File: config.mk
export PLATFORM = asap7
export DESIGN_NAME = arbitro_multipli
export DESIGN_NICKNAME = d
export VERILOG_FILES = /design/src/rtl/arbitro_multipli_pkg.sv /design/src/rtl/rr_picker.sv /design/src/rtl/arbitro_multipli.sv
export SDC_FILE = /design/constraint.sdc
export NUM_CORES = 1
export LEC_CHECK = 0
export ABC_AREA = 1
export BUFFER_PORTS_ARGS = -buffer_cell BUFx3_ASAP7_75t_R
export CORE_MARGIN = 0.5
export CORE_UTILIZATION = 40
export CORNER = TC
export CTS_BUF_LIST = BUFx8_ASAP7_75t_R
export CTS_CLUSTER_SIZE = 8
export DETAILED_ROUTE_END_ITERATION = 12
export GPL_ROUTABILITY_DRIVEN = 0
export PLACE_DENSITY = 0.72
export SKIP_CTS_REPAIR_TIMING = 1
export SLEW_MARGIN = 30
export SYNTH_ARGS = -nofsm -noshare
export SYNTH_HDL_FRONTEND = slang
export SYNTH_SLANG_ARGS = --single-unit
File: constraint.sdc
# times in ps, capacitances in fF
create_clock -name CLOCK -period 490 [get_ports CLOCK]
set_input_delay 49 -clock CLOCK [delete_from_list [all_inputs] [get_ports CLOCK]]
set_output_delay 49 -clock CLOCK [all_outputs]
set_load 1 [all_outputs]
File: src/rtl/arbitro_multipli_pkg.sv
// Shared types and default sizing for the arbitro_multipli multiplier-sharing arbiter.
package arbitro_multipli_pkg;

    localparam int DEF_TAMANO  = 8;
    localparam int DEF_NREQ    = 4;
    localparam int DEF_TIMEOUT = 64;

    typedef enum logic [1:0] {
        IDLE    = 2'd0,
        ISSUE   = 2'd1,
        RELEASE = 2'd2
    } state_t;

endpackage

File: src/rtl/rr_picker.sv
// Combinational round-robin selector: first asserted request at or after the pointer, wrapping.
module rr_picker #(
    parameter int NREQ = 4,
    parameter int IW   = 2
) (
    input  logic [NREQ-1:0] i_req,
    input  logic [IW-1:0]   i_ptr,
    output logic            o_found,
    output logic [IW-1:0]   o_idx
);

    localparam logic [IW:0] NREQ_W = (IW+1)'(NREQ);

    logic [IW:0]   w_sum;
    logic [IW-1:0] w_pos;

    // Scan offsets from farthest to nearest so the nearest asserted request is the last one written
    always_comb begin
        o_found = 1'b0;
        o_idx   = {IW{1'b0}};
        w_sum   = {(IW+1){1'b0}};
        w_pos   = {IW{1'b0}};
        for (int k = NREQ - 1; k >= 0; k--) begin
            w_sum = {1'b0, i_ptr} + (IW+1)'(k);
            if (w_sum >= NREQ_W) begin
                w_pos = IW'(w_sum - NREQ_W);
            end else begin
                w_pos = w_sum[IW-1:0];
            end
            if (i_req[w_pos]) begin
                o_found = 1'b1;
                o_idx   = w_pos;
            end else begin
                o_found = o_found;
            end
        end
    end

endmodule

File: src/rtl/arbitro_multipli.sv
// Round-robin arbiter/sequencer sharing one multipli instance among NREQ requesters, with watchdog.
module arbitro_multipli
    import arbitro_multipli_pkg::*;
#(
    parameter int tamano  = DEF_TAMANO,
    parameter int NREQ    = DEF_NREQ,
    parameter int TIMEOUT = DEF_TIMEOUT
) (
    input  logic                          CLOCK,
    input  logic                          RESET,
    input  logic [NREQ-1:0]               REQ,
    input  logic [NREQ*tamano-1:0]        A_IN,
    input  logic [NREQ*tamano-1:0]        B_IN,
    output logic [NREQ-1:0]               ACK,
    output logic                          ERR,
    output logic [2*tamano-1:0]           S_OUT,
    output logic [$clog2(NREQ)-1:0]       GRANT_ID,
    output logic                          BUSY,
    output logic                          M_START,
    output logic [tamano-1:0]             M_A,
    output logic [tamano-1:0]             M_B,
    input  logic                          M_END,
    input  logic [2*tamano-1:0]           M_S
);

    localparam int IW = $clog2(NREQ);
    localparam int WW = $clog2(TIMEOUT + 1);
    localparam logic [WW-1:0] WD_LAST = WW'(TIMEOUT - 1);
    localparam logic [IW-1:0] LAST_ID = IW'(NREQ - 1);

    state_t              r_state, w_state_nx;
    logic [IW-1:0]       r_ptr, w_ptr_nx;
    logic [WW-1:0]       r_wd, w_wd_nx;
    logic [NREQ-1:0]     r_ack, w_ack_nx;
    logic                r_err, w_err_nx;
    logic [2*tamano-1:0] r_s, w_s_nx;
    logic [IW-1:0]       r_grant, w_grant_nx;
    logic                r_busy, w_busy_nx;
    logic                r_start, w_start_nx;
    logic [tamano-1:0]   r_a, w_a_nx;
    logic [tamano-1:0]   r_b, w_b_nx;
    logic                w_found;
    logic [IW-1:0]       w_pick;

    rr_picker #(
        .NREQ (NREQ),
        .IW   (IW)
    ) u_picker (
        .i_req   (REQ),
        .i_ptr   (r_ptr),
        .o_found (w_found),
        .o_idx   (w_pick)
    );

    // Next-state and next-output logic; ACK/ERR default low so they are single-cycle pulses
    always_comb begin
        w_state_nx = r_state;
        w_ptr_nx   = r_ptr;
        w_wd_nx    = r_wd;
        w_ack_nx   = {NREQ{1'b0}};
        w_err_nx   = 1'b0;
        w_s_nx     = r_s;
        w_grant_nx = r_grant;
        w_start_nx = r_start;
        w_a_nx     = r_a;
        w_b_nx     = r_b;
        case (r_state)
            IDLE: begin
                if (w_found) begin
                    w_grant_nx = w_pick;
                    w_a_nx     = A_IN[w_pick*tamano +: tamano];
                    w_b_nx     = B_IN[w_pick*tamano +: tamano];
                    w_start_nx = 1'b1;
                    w_ptr_nx   = (w_pick == LAST_ID) ? {IW{1'b0}} : w_pick + IW'(1);
                    w_wd_nx    = {WW{1'b0}};
                    w_state_nx = ISSUE;
                end else begin
                    w_state_nx = IDLE;
                end
            end
            ISSUE: begin
                if (M_END) begin
                    w_s_nx            = M_S;
                    w_ack_nx[r_grant] = 1'b1;
                    w_start_nx        = 1'b0;
                    w_state_nx        = RELEASE;
                end else if (r_wd == WD_LAST) begin
                    w_s_nx            = {(2*tamano){1'b0}};
                    w_ack_nx[r_grant] = 1'b1;
                    w_err_nx          = 1'b1;
                    w_start_nx        = 1'b0;
                    w_state_nx        = RELEASE;
                end else begin
                    w_wd_nx = r_wd + WW'(1);
                end
            end
            RELEASE: begin
                // Wait for END_MULT to drop so a stale completion cannot finish the next job
                if (!M_END) begin
                    w_state_nx = IDLE;
                end else begin
                    w_state_nx = RELEASE;
                end
            end
            default: begin
                w_state_nx = IDLE;
            end
        endcase
        w_busy_nx = (w_state_nx != IDLE);
    end

    // State and registered outputs
    always_ff @(posedge CLOCK) begin
        if (RESET) begin
            r_state <= IDLE;
            r_ptr   <= {IW{1'b0}};
            r_wd    <= {WW{1'b0}};
            r_ack   <= {NREQ{1'b0}};
            r_err   <= 1'b0;
            r_s     <= {(2*tamano){1'b0}};
            r_grant <= {IW{1'b0}};
            r_busy  <= 1'b0;
            r_start <= 1'b0;
            r_a     <= {tamano{1'b0}};
            r_b     <= {tamano{1'b0}};
        end else begin
            r_state <= w_state_nx;
            r_ptr   <= w_ptr_nx;
            r_wd    <= w_wd_nx;
            r_ack   <= w_ack_nx;
            r_err   <= w_err_nx;
            r_s     <= w_s_nx;
            r_grant <= w_grant_nx;
            r_busy  <= w_busy_nx;
            r_start <= w_start_nx;
            r_a     <= w_a_nx;
            r_b     <= w_b_nx;
        end
    end

    assign ACK      = r_ack;
    assign ERR      = r_err;
    assign S_OUT    = r_s;
    assign GRANT_ID = r_grant;
    assign BUSY     = r_busy;
    assign M_START  = r_start;
    assign M_A      = r_a;
    assign M_B      = r_b;

endmodule

==> results.ini, run 1 <==
[critical_path]
worstSetupPathType = reg2reg
critPathRequiredTime_ps = 530
rr_worst_depth = 10
reg2reg_slack_ps = 80
cp-start-kind = flip-flop
rr_startpoint = r_ptr[0]
cp-endpoint = r_ptr[1]
critPathMaxFanout = 27
r2r-end = r_ptr[1]
crit_start = r_ptr[0]
crit_arrival_ps = 450
cp-end-kind = flip-flop

[global_route]
grt_pass1_wl_mm = 1.677
grt_max_degree = 28
track_usage_pct = 8.229
grt_pass1_vias = 3998
grt_overflow = 0

[logic_synthesis]
synth_top_area_share_pct = 29.49
synth.area.top_cells = DFFHQNx1 (29%), AOI21x1 (10%), INVx1 (7.7%), AO21x1 (7.1%), NAND2x1 (6.5%)
synth_cell_types = 27
synth_nets = 543
yosys_warnings = 1
ys_seq_elements = 52
yosys.area.top_type = DFFHQNx1
syn_area_um2 = 51.42
syn_area_per_cell_um2 = 0.1128
synthCells = 456
yosysSeqAreaShare_pct = 29.49

[floorplan]
fp.dieArea_um2 = 152.2
rows = 41
initial_utilization_pct = 41.16
dieWidth_um = 12.34
die_h_um = 12.34
core_um2 = 124.9
io_pins = 128

[route]
route.detailed.drc = 0
dr_total_vias = 3983
drtIter0Drc = 40
via_per_inst = 6.062
first_pass_iters = 4
antenna_left = 0
wl_m4_um = 118
wl_per_cell_um = 1.549
drt-total-wl_mm = 1.018
m2Wirelength_um = 409
wl_m3_um = 468

[sta]
slew_headroom_pct = 50.29
worst_slew_pin_slew_ps = 159.1
post-route-period-util_pct = 83.65
hold_violations = 0
maxSlewViolCount = 0
clock_skew_ps = 3.736
tns_ps = 0
post-route-min-period_ps = 409.9
rsz0062_at_grt = false
max_freq_ghz = 2.440
final-setup-viol-count = 0

[power]
ir_drop_mv = 4.598
leakage_nw = 56.72
power.density_nw_per_um2 = 12440
swShare_pct = 48.10
comb_power_share_pct = 64.5
p_clk_share_pct = 10.9
p_int_mw = 0.4141
switchingPower_mw = 0.3838
pwr-share-seq_pct = 24.6

[placed_design]
place_area_um2 = 62.90
dp_cells = 649
io_buffers = 127
dpl.hpwl_um = 819

[cts]
clock_latency_ps = 51
cts.sinks = 52
root_buffer = BUFx8
h-tree-depth = 2
cts_tree = done
cts_buffers = 5
clkTransAtPathRegs_ps = 21
cts_buffer_depth = 2

[layout]
layout-drive-gt1-share_pct = 33.39
postLayoutCellArea_um2 = 64.12
mostFrequentLayoutCells = BUFx3 (131), INVx1 (90), DFFHQNx1 (52)
finalCoreUtilization_pct = 51.32
antennaDiodeCount = 0
layout.nets = 661
final_common_cell = BUFx3
stdcell_count = 657
syn2layout_area_growth_pct = 24.69

[hold_path]
hold_class = in2reg

[run]
cap_violations = 0

[outcome]
status = finished clean

-- layer usage --
layer / GRT usage (%) / share of wire, %
M2: 18.41 / 40
M3: 16.60 / 46
M4: 3.709 / 12
M5: 1.408 / 2.2
M6: 0 / 0
M7: 0 / 0
-- worst max-delay path, cell delays in order (launching register included) --
cell and delay [ps]:
DFFHQNx1 88, BUFx3 45, NAND2x2 16, NAND2x1 17, NOR2x1 20, NOR2x1 17, AOI21x1 23, NAND2x2 24
NAND2x2 75, OA21x2 47, OA21x2 22
-- synth_stat cells --
cell type	number
NAND2x1	38
OAI21x1	27
AO21x1	42
BUFx2	9
NAND2x2	10
AOI211x1	7
OA21x2	4
NOR2x2	1
INVx1	90
OA211x2	1
OR2x2	1
BUFx12f	3
AND3x2	1
NAND3x1	9
BUFx6f	4
BUFx3	4
AOI21x1	46
NOR2x1	31
INVx3	1
AND3x1	30
XOR2x2	2
XNOR2x1	1
AND4x1	3
DFFHQNx1	52
INVx2	6
OR3x1	7
AND2x2	26
-- metrics by stage --
step / total power [mW] / hold WS, ps / setup WS [ps]
3_3_place_gp: 0.7132 / 59.45 / 85.25
4_1_cts: 0.8030 / 22.51 / 79.79
2_1_floorplan: 0.6764 / 57.54 / 156.9
6_report: 0.7980 / 22.02 / 80.11
5_1_grt: 0.8317 / 22.28 / 61.28
3_5_place_dp: 0.7190 / 60.55 / 77.57
-- power groups by stage --
stage	Combinational (mW)	Clock (mW)	Sequential, mW
2_1_floorplan	0.481	0	0.195
3_3_place_gp	0.512	0	0.202
3_5_place_dp	0.517	0	0.202
4_1_cts	0.518	0.0881	0.197
5_1_grt	0.543	0.0909	0.198
6_report	0.515	0.0871	0.196
-- sequential cells by signal, summed over array words and instances, names as in the netlist --
signal / count
S_OUT: 16
M_START: 1
M_B: 8
BUSY: 1
ERR: 1
r_ptr: 2
r_state: 2
GRANT_ID: 2
M_A: 8
r_wd: 7
ACK: 4
-- final cells by class --
class	count	area (µm²)
clock buffer	6	1.050
clock inverter	2	0.1750
fill	652	60.81
inverter	97	4.359
multi-input combinational	287	29.52
sequential	52	15.16
tap	82	2.391
timing repair buffer	131	11.46
-- how the worst min path moves through the flow --
stage	slack (ps)	to	start	depth (start not counted)
finish	22	M_B[7]	B_IN[7]	3
global route	22	M_A[0]	A_IN[0]	3
CTS	23	M_A[1]	A_IN[1]	3
detailed placement	61	r_wd[6]	r_wd[6]	1
global placement	59	ACK[1]	GRANT_ID[1]	1
floorplan	58	r_wd[6]	r_wd[6]	1
-- cell families after synthesis --
| logic type | share of synthesized area (%) |
|---|---|
| and+or+nand+nor | 29.35 |
| AOI/OAI and AO/OA | 27.11 |
| buffers and inverters | 13.10 |
| DFF | 29.49 |
| xor gates and xnor gates | 0.9640 |
(Power assumes the default switching activity.)
==> run 2: changes to the inputs <==
==> constraint.sdc (replaced) <==
# times in ps, capacitances in fF
create_clock -name CLOCK -period 390 [get_ports CLOCK]
set_input_delay 39 -clock CLOCK [delete_from_list [all_inputs] [get_ports CLOCK]]
set_output_delay 39 -clock CLOCK [all_outputs]
set_load 1 [all_outputs]
==> run 2 against run 1 <==
  * Critical path depth increased by 1
  * Core utilization increased by 0.70 points
  * Routed wire length increased by 0.29%
  * Clock power increased by 19%
  * Register-to-register slack got worse by 45 ps
  * Sequential power increased by 24%
  * Clock skew increased by 0.49 ps
  * Sequential cell count unchanged
  * Non-clock buffer count increased by 8
  * Largest power group unchanged
  * Highest routed layer unchanged
==> results.ini, run 2 (synthesis gave the netlist of run 1 again) <==
[outcome]
status = finished clean

[critical_path]
reg2reg_slack_ps = 35
critPathRequiredTime_ps = 431
crit_arrival_ps = 396
max_stage_delay_ps = 66
cp_num_buf_inv = 3
cpMaxStageDelayCell = DFFHQNx1
worstSetupPathType = reg2reg
crit_start = r_ptr[0]
crit_family = compound AO/OA/AOI/OAI gates
r2r-end = r_ptr[1]
rr_startpoint = r_ptr[0]
rr_worst_depth = 11
critPathMaxFanout = 9
path_cells = BUFx3 > NAND2x2 > AOI21x1 > INVx2 > NAND2x1 > AOI21x1 > NAND2x2 > NAND2x2 > BUFx3 > OA21x2 > OA21x2
cp-end-kind = flip-flop
cp-start-kind = flip-flop
cpMostUsedCell = NAND2x2

[power]
switchingPower_mw = 0.4902
ir_drop_mv = 7.012
comb_power_share_pct = 65.9
power.density_nw_per_um2 = 15680
p_int_mw = 0.5289
leakage_nw = 57.66
pwr-share-seq_pct = 23.9
swShare_pct = 48.10
p_clk_share_pct = 10.2

[floorplan]
core_um2 = 124.9
fp.dieArea_um2 = 152.2
initial_utilization_pct = 41.16
io_pins = 128
rows = 41
die_h_um = 12.34
dieWidth_um = 12.34

[layout]
layout-drive-gt1-share_pct = 34.31
multiInputGateArea_um2 = 29.52
layout.nets = 669
largest_reg_flops = 16
antennaDiodeCount = 0
syn2layout_area_growth_pct = 26.40
regArea_um2 = 15.16
stdcell_count = 665
mostFrequentLayoutCells = BUFx3 (138), INVx1 (90), DFFHQNx1 (52)
final_common_cell = BUFx3
fillCellCount = 675
finalCoreUtilization_pct = 52.02

[route]
route.detailed.drc = 0
first_pass_iters = 2
drt-total-wl_mm = 1.021
dr_total_vias = 4019
drtIter0Drc = 56
wl_per_cell_um = 1.535
via_per_inst = 6.044
antenna_left = 0

[hold_path]
hold_class = in2reg
hold_end = M_A[0]
holdPathStages = 3
hp-start = A_IN[0]

[cts]
clkTransAtPathRegs_ps = 21
cts_tree = done
cts_buffers = 5
root_buffer = BUFx8
h-tree-depth = 2
cts.sinks = 52
cts_buffer_depth = 2
clock_latency_ps = 51

[placed_design]
io_buffers = 127
dpl.hpwl_um = 825.7
dp_slack_ps = 32.85
dp_cells = 657

[sta]
tns_ps = 0
holdWs_ps = 10.89
rsz0062_at_grt = false
post-route-min-period_ps = 355.0
worst_slew_pin_slew_ps = 130.9
maxSlewViolCount = 0
post-route-period-util_pct = 91.03
max_freq_ghz = 2.817
timing.final.ws_setup_ps = 34.97
hold_violations = 0
final-setup-viol-count = 0
clock_skew_ps = 4.227
slew_headroom_pct = 59.09

[global_route]
grt_max_degree = 26
grt_pass1_wl_mm = 1.694
grt_pass1_vias = 3907
track_usage_pct = 8.308
grt_overflow = 0

[run]
cap_violations = 0

==> run 2: changes by cell type in the layout (fill, tap and decap cells not counted), sizes merged <==
| cell | previous run | this run |
|---|---|---|
| CKINVDC | 0 | 1 |
| BUF | 137 | 144 |
==> run 2: cell type report <==
| type | instances | area share [%] |
|---|---|---|
| multi-input cells | 287 | 45.42 |
| flip-flops and latches | 52 | 23.33 |
| repair buffers | 139 | 18.80 |
| inverters | 97 | 6.707 |
| well taps | 82 | 3.679 |
| clock buffers | 5 | 1.346 |
| clock inverters | 3 | 0.7178 |
==> run 2: metal layers <==
| metal | vias to the layer above | routed length (µm) | global-route usage [%] |
|---|---|---|---|
| M7 | - | 0 | 0 |
| M1 | 1689 | - | - |
| M6 | 0 | 0 | 0 |
| M2 | 2037 | 423 | 19.91 |
| M3 | 257 | 467 | 16.09 |
| M5 | 0 | 23 | 1.490 |
| M4 | 36 | 107 | 3.126 |
==> run 2: stage by stage <==
step	area, µm²	power [mW]
6_report	65.00	1.019
5_1_grt	65.00	1.062
4_1_cts	65.00	1.026
3_5_place_dp	63.66	0.9247
3_3_place_gp	63.66	0.9180
2_1_floorplan	51.42	0.8498
==> run 2: worst max-delay path by stage <==
| stage | slack (ps) | to | cells past startpoint |
|---|---|---|---|
| 2_1_floorplan | 57 | r_ptr[1] | 11 |
| 3_3_place_gp | 39 | r_ptr[1] | 11 |
| 3_5_place_dp | 33 | r_ptr[1] | 11 |
| 4_1_cts | 36 | r_ptr[1] | 11 |
| 5_1_grt | 20 | r_ptr[1] | 11 |
| 6_report | 35 | r_ptr[1] | 11 |
==> run 2: power groups by stage <==
stage          clock, mW  sequential [mW]  combinational, mW
2_1_floorplan          0            0.245              0.605
3_3_place_gp           0            0.250              0.668
3_5_place_dp           0            0.251              0.674
4_1_cts            0.106            0.244              0.676
5_1_grt            0.110            0.246              0.706
6_report           0.104            0.244              0.672
==> run 2: worst reg2reg max path, stage delays in order (launching register included) <==
cell and delay (ps):
DFFHQNx1 66, BUFx3 37, NAND2x2 22, AOI21x1 25, INVx2 15, NAND2x1 12, AOI21x1 23, NAND2x2 24
NAND2x2 33, BUFx3 40, OA21x2 29, OA21x2 21
==> run 3: changes to the inputs <==
--- a/config.mk
+++ b/config.mk
@@ -6,8 +6,8 @@
 export NUM_CORES = 1
 export LEC_CHECK = 0
 export ABC_AREA = 1
-export BUFFER_PORTS_ARGS = -buffer_cell BUFx3_ASAP7_75t_R
-export CORE_MARGIN = 0.5
+export BUFFER_PORTS_ARGS = -buffer_cell BUFx2_ASAP7_75t_R
+export CORE_MARGIN = 2
 export CORE_UTILIZATION = 40
 export CORNER = TC
 export CTS_BUF_LIST = BUFx8_ASAP7_75t_R
==> run 3 against run 2 <==
  * Maximum frequency increased by 1.2%
  * Setup slack better by 4.0 ps
  * Critical path depth up 2
  * Worst hold slack improved by 2.8 ps
  * Highest routed layer unchanged
==> results.ini, run 3 (synthesis gave the netlist of run 1 again) <==
[layout]
layout.nets = 669
largest_reg_flops = 16
antennaDiodeCount = 0
layout-drive-gt1-share_pct = 34.31
mostFrequentLayoutCells = BUFx2 (127), INVx1 (90), DFFHQNx1 (52)
final_common_cell = BUFx2
finalCoreUtilization_pct = 50.59
multiInputGateArea_um2 = 29.52
fillCellCount = 669
regArea_um2 = 15.16
syn2layout_area_growth_pct = 22.91

[route]
dr_total_vias = 4038
route.detailed.drc = 0
drt-total-wl_mm = 1.246
via_per_inst = 6.072
wl_per_cell_um = 1.874
drtIter0Drc = 56
antenna_left = 0
first_pass_iters = 4

[placed_design]
dpl.hpwl_mm = 1.025
io_buffers = 127
dp_slack_ps = 41.32

[cts]
cts_buffers = 5
cts_tree = done
clkTransAtPathRegs_ps = 20
root_buffer = BUFx8
h-tree-depth = 2
cts.sinks = 52
clock_latency_ps = 51
cts_buffer_depth = 2

[critical_path]
cp_num_buf_inv = 4
critPathMaxFanout = 12
r2r-end = M_A[7]
worstSetupPathType = reg2reg
crit_arrival_ps = 388
cp.depth = 13
cp-end-kind = flip-flop
reg2reg_slack_ps = 39
crit_family = buffers and inverters
cp-endpoint = M_A[7]
critPathRequiredTime_ps = 427
cpMaxStageDelayCell = DFFHQNx1
path_cells = BUFx6f > INVx3 > NAND2x1 > AOI21x1 > INVx2 > NAND2x1 > AOI21x1 > NAND2x2 > NAND2x2 > BUFx3 > AOI21x1 > AOI21x1 > AOI21x1
rr_startpoint = r_ptr[0]
cpMostUsedCell = AOI21x1
crit_start = r_ptr[0]
rr_worst_depth = 13
cp-start-kind = flip-flop
max_stage_delay_ps = 54

[outcome]
status = finished clean

[floorplan]
die_h_um = 15.34
rows = 41
io_pins = 128
initial_utilization_pct = 41.16
core_um2 = 124.9
dieWidth_um = 15.34
fp.dieArea_um2 = 235.3

[global_route]
grt_pass1_vias = 3902
use_m2_pct = 13.85
grt_pass1_wl_mm = 1.944
grt_use_m4_pct = 5.064
grt_max_degree = 26
gr-usage-m3_pct = 10.91
track_usage_pct = 6.410
gr-max-usage-layer = M2
grt_overflow = 0

[sta]
timing.final.ws_setup_ps = 39.01
post-route-min-period_ps = 351.0
slew_headroom_pct = 58.85
final-setup-viol-count = 0
worst_slew_pin_slew_ps = 131.7
holdWs_ps = 13.66
maxSlewViolCount = 0
hold_violations = 0
clock_skew_ps = 2.989
tns_ps = 0
max_freq_ghz = 2.849
rsz0062_at_grt = false
post-route-period-util_pct = 90.00

[power]
leakage_nw = 53.00
power.total_mw = 1.023
power.density_nw_per_um2 = 16190
ir_drop_mv = 5.513

[hold_path]
hold_class = in2reg

[run]
cap_violations = 0

[run 3: cell count changes in the layout (fill, tap and decap cells not counted)]
cell,change
BUFx2,+127
BUFx3,-130
BUFx6f,+3
BUFx8,+1
CKINVDCx5p33,-1
INVx4,-1
INVx6,+1
[run 3: worst min-delay path by stage]
stage | from | cells after the start | slack, ps | endpoint
after floorplan | A_IN[0] | 2 | 52 | M_A[0]
after CTS | A_IN[6] | 3 | 13 | M_A[6]
after global routing | A_IN[6] | 3 | 12 | M_A[6]
after detailed placement | r_wd[6] | 1 | 60 | r_wd[6]
final | A_IN[1] | 3 | 14 | M_A[1]
after global placement | r_wd[6] | 1 | 60 | r_wd[6]
[run 3: layer usage]
| metal | wire (µm) | vias up |
|---|---|---|
| M1 | - | 1689 |
| M3 | 491 | 269 |
| M4 | 219 | 41 |
| M5 | 53 | 0 |
| M2 | 482 | 2039 |
| M6 | 0 | 0 |
| M7 | 0 | - |
[run 3: metrics by stage]
| stage | std cells | instance area (µm²) |
|---|---|---|
| 6_report | 665 | 63.20 |
| 5_1_grt | 665 | 63.20 |
| 4_1_cts | 665 | 63.20 |
| 3_5_place_dp | 657 | 61.98 |
| 3_3_place_gp | 657 | 61.98 |
| 2_1_floorplan | 456 | 51.42 |
[run 3: final cells by class]
cell class	count	area share, %
multi-input cells	287	46.71
flip-flops and latches	52	23.99
repair buffers	139	16.68
inverters	97	6.897
well taps	82	3.783
clock buffers	6	1.661
clock inverters	2	0.2768
[run 3: report_power, final]
group          internal, mW  switching [mW]  leakage (nW)  total (mW)
Sequential            0.221          0.0214          11.6       0.243
Combinational         0.253           0.417          39.8       0.670
Clock                0.0550          0.0553          1.64       0.110
Total                 0.529           0.494          53.0        1.02
[run 3: tightest hold or removal path, cell delays in order]
cell and delay (ps):
BUFx2 15, AOI211x1 15, OAI21x1 10
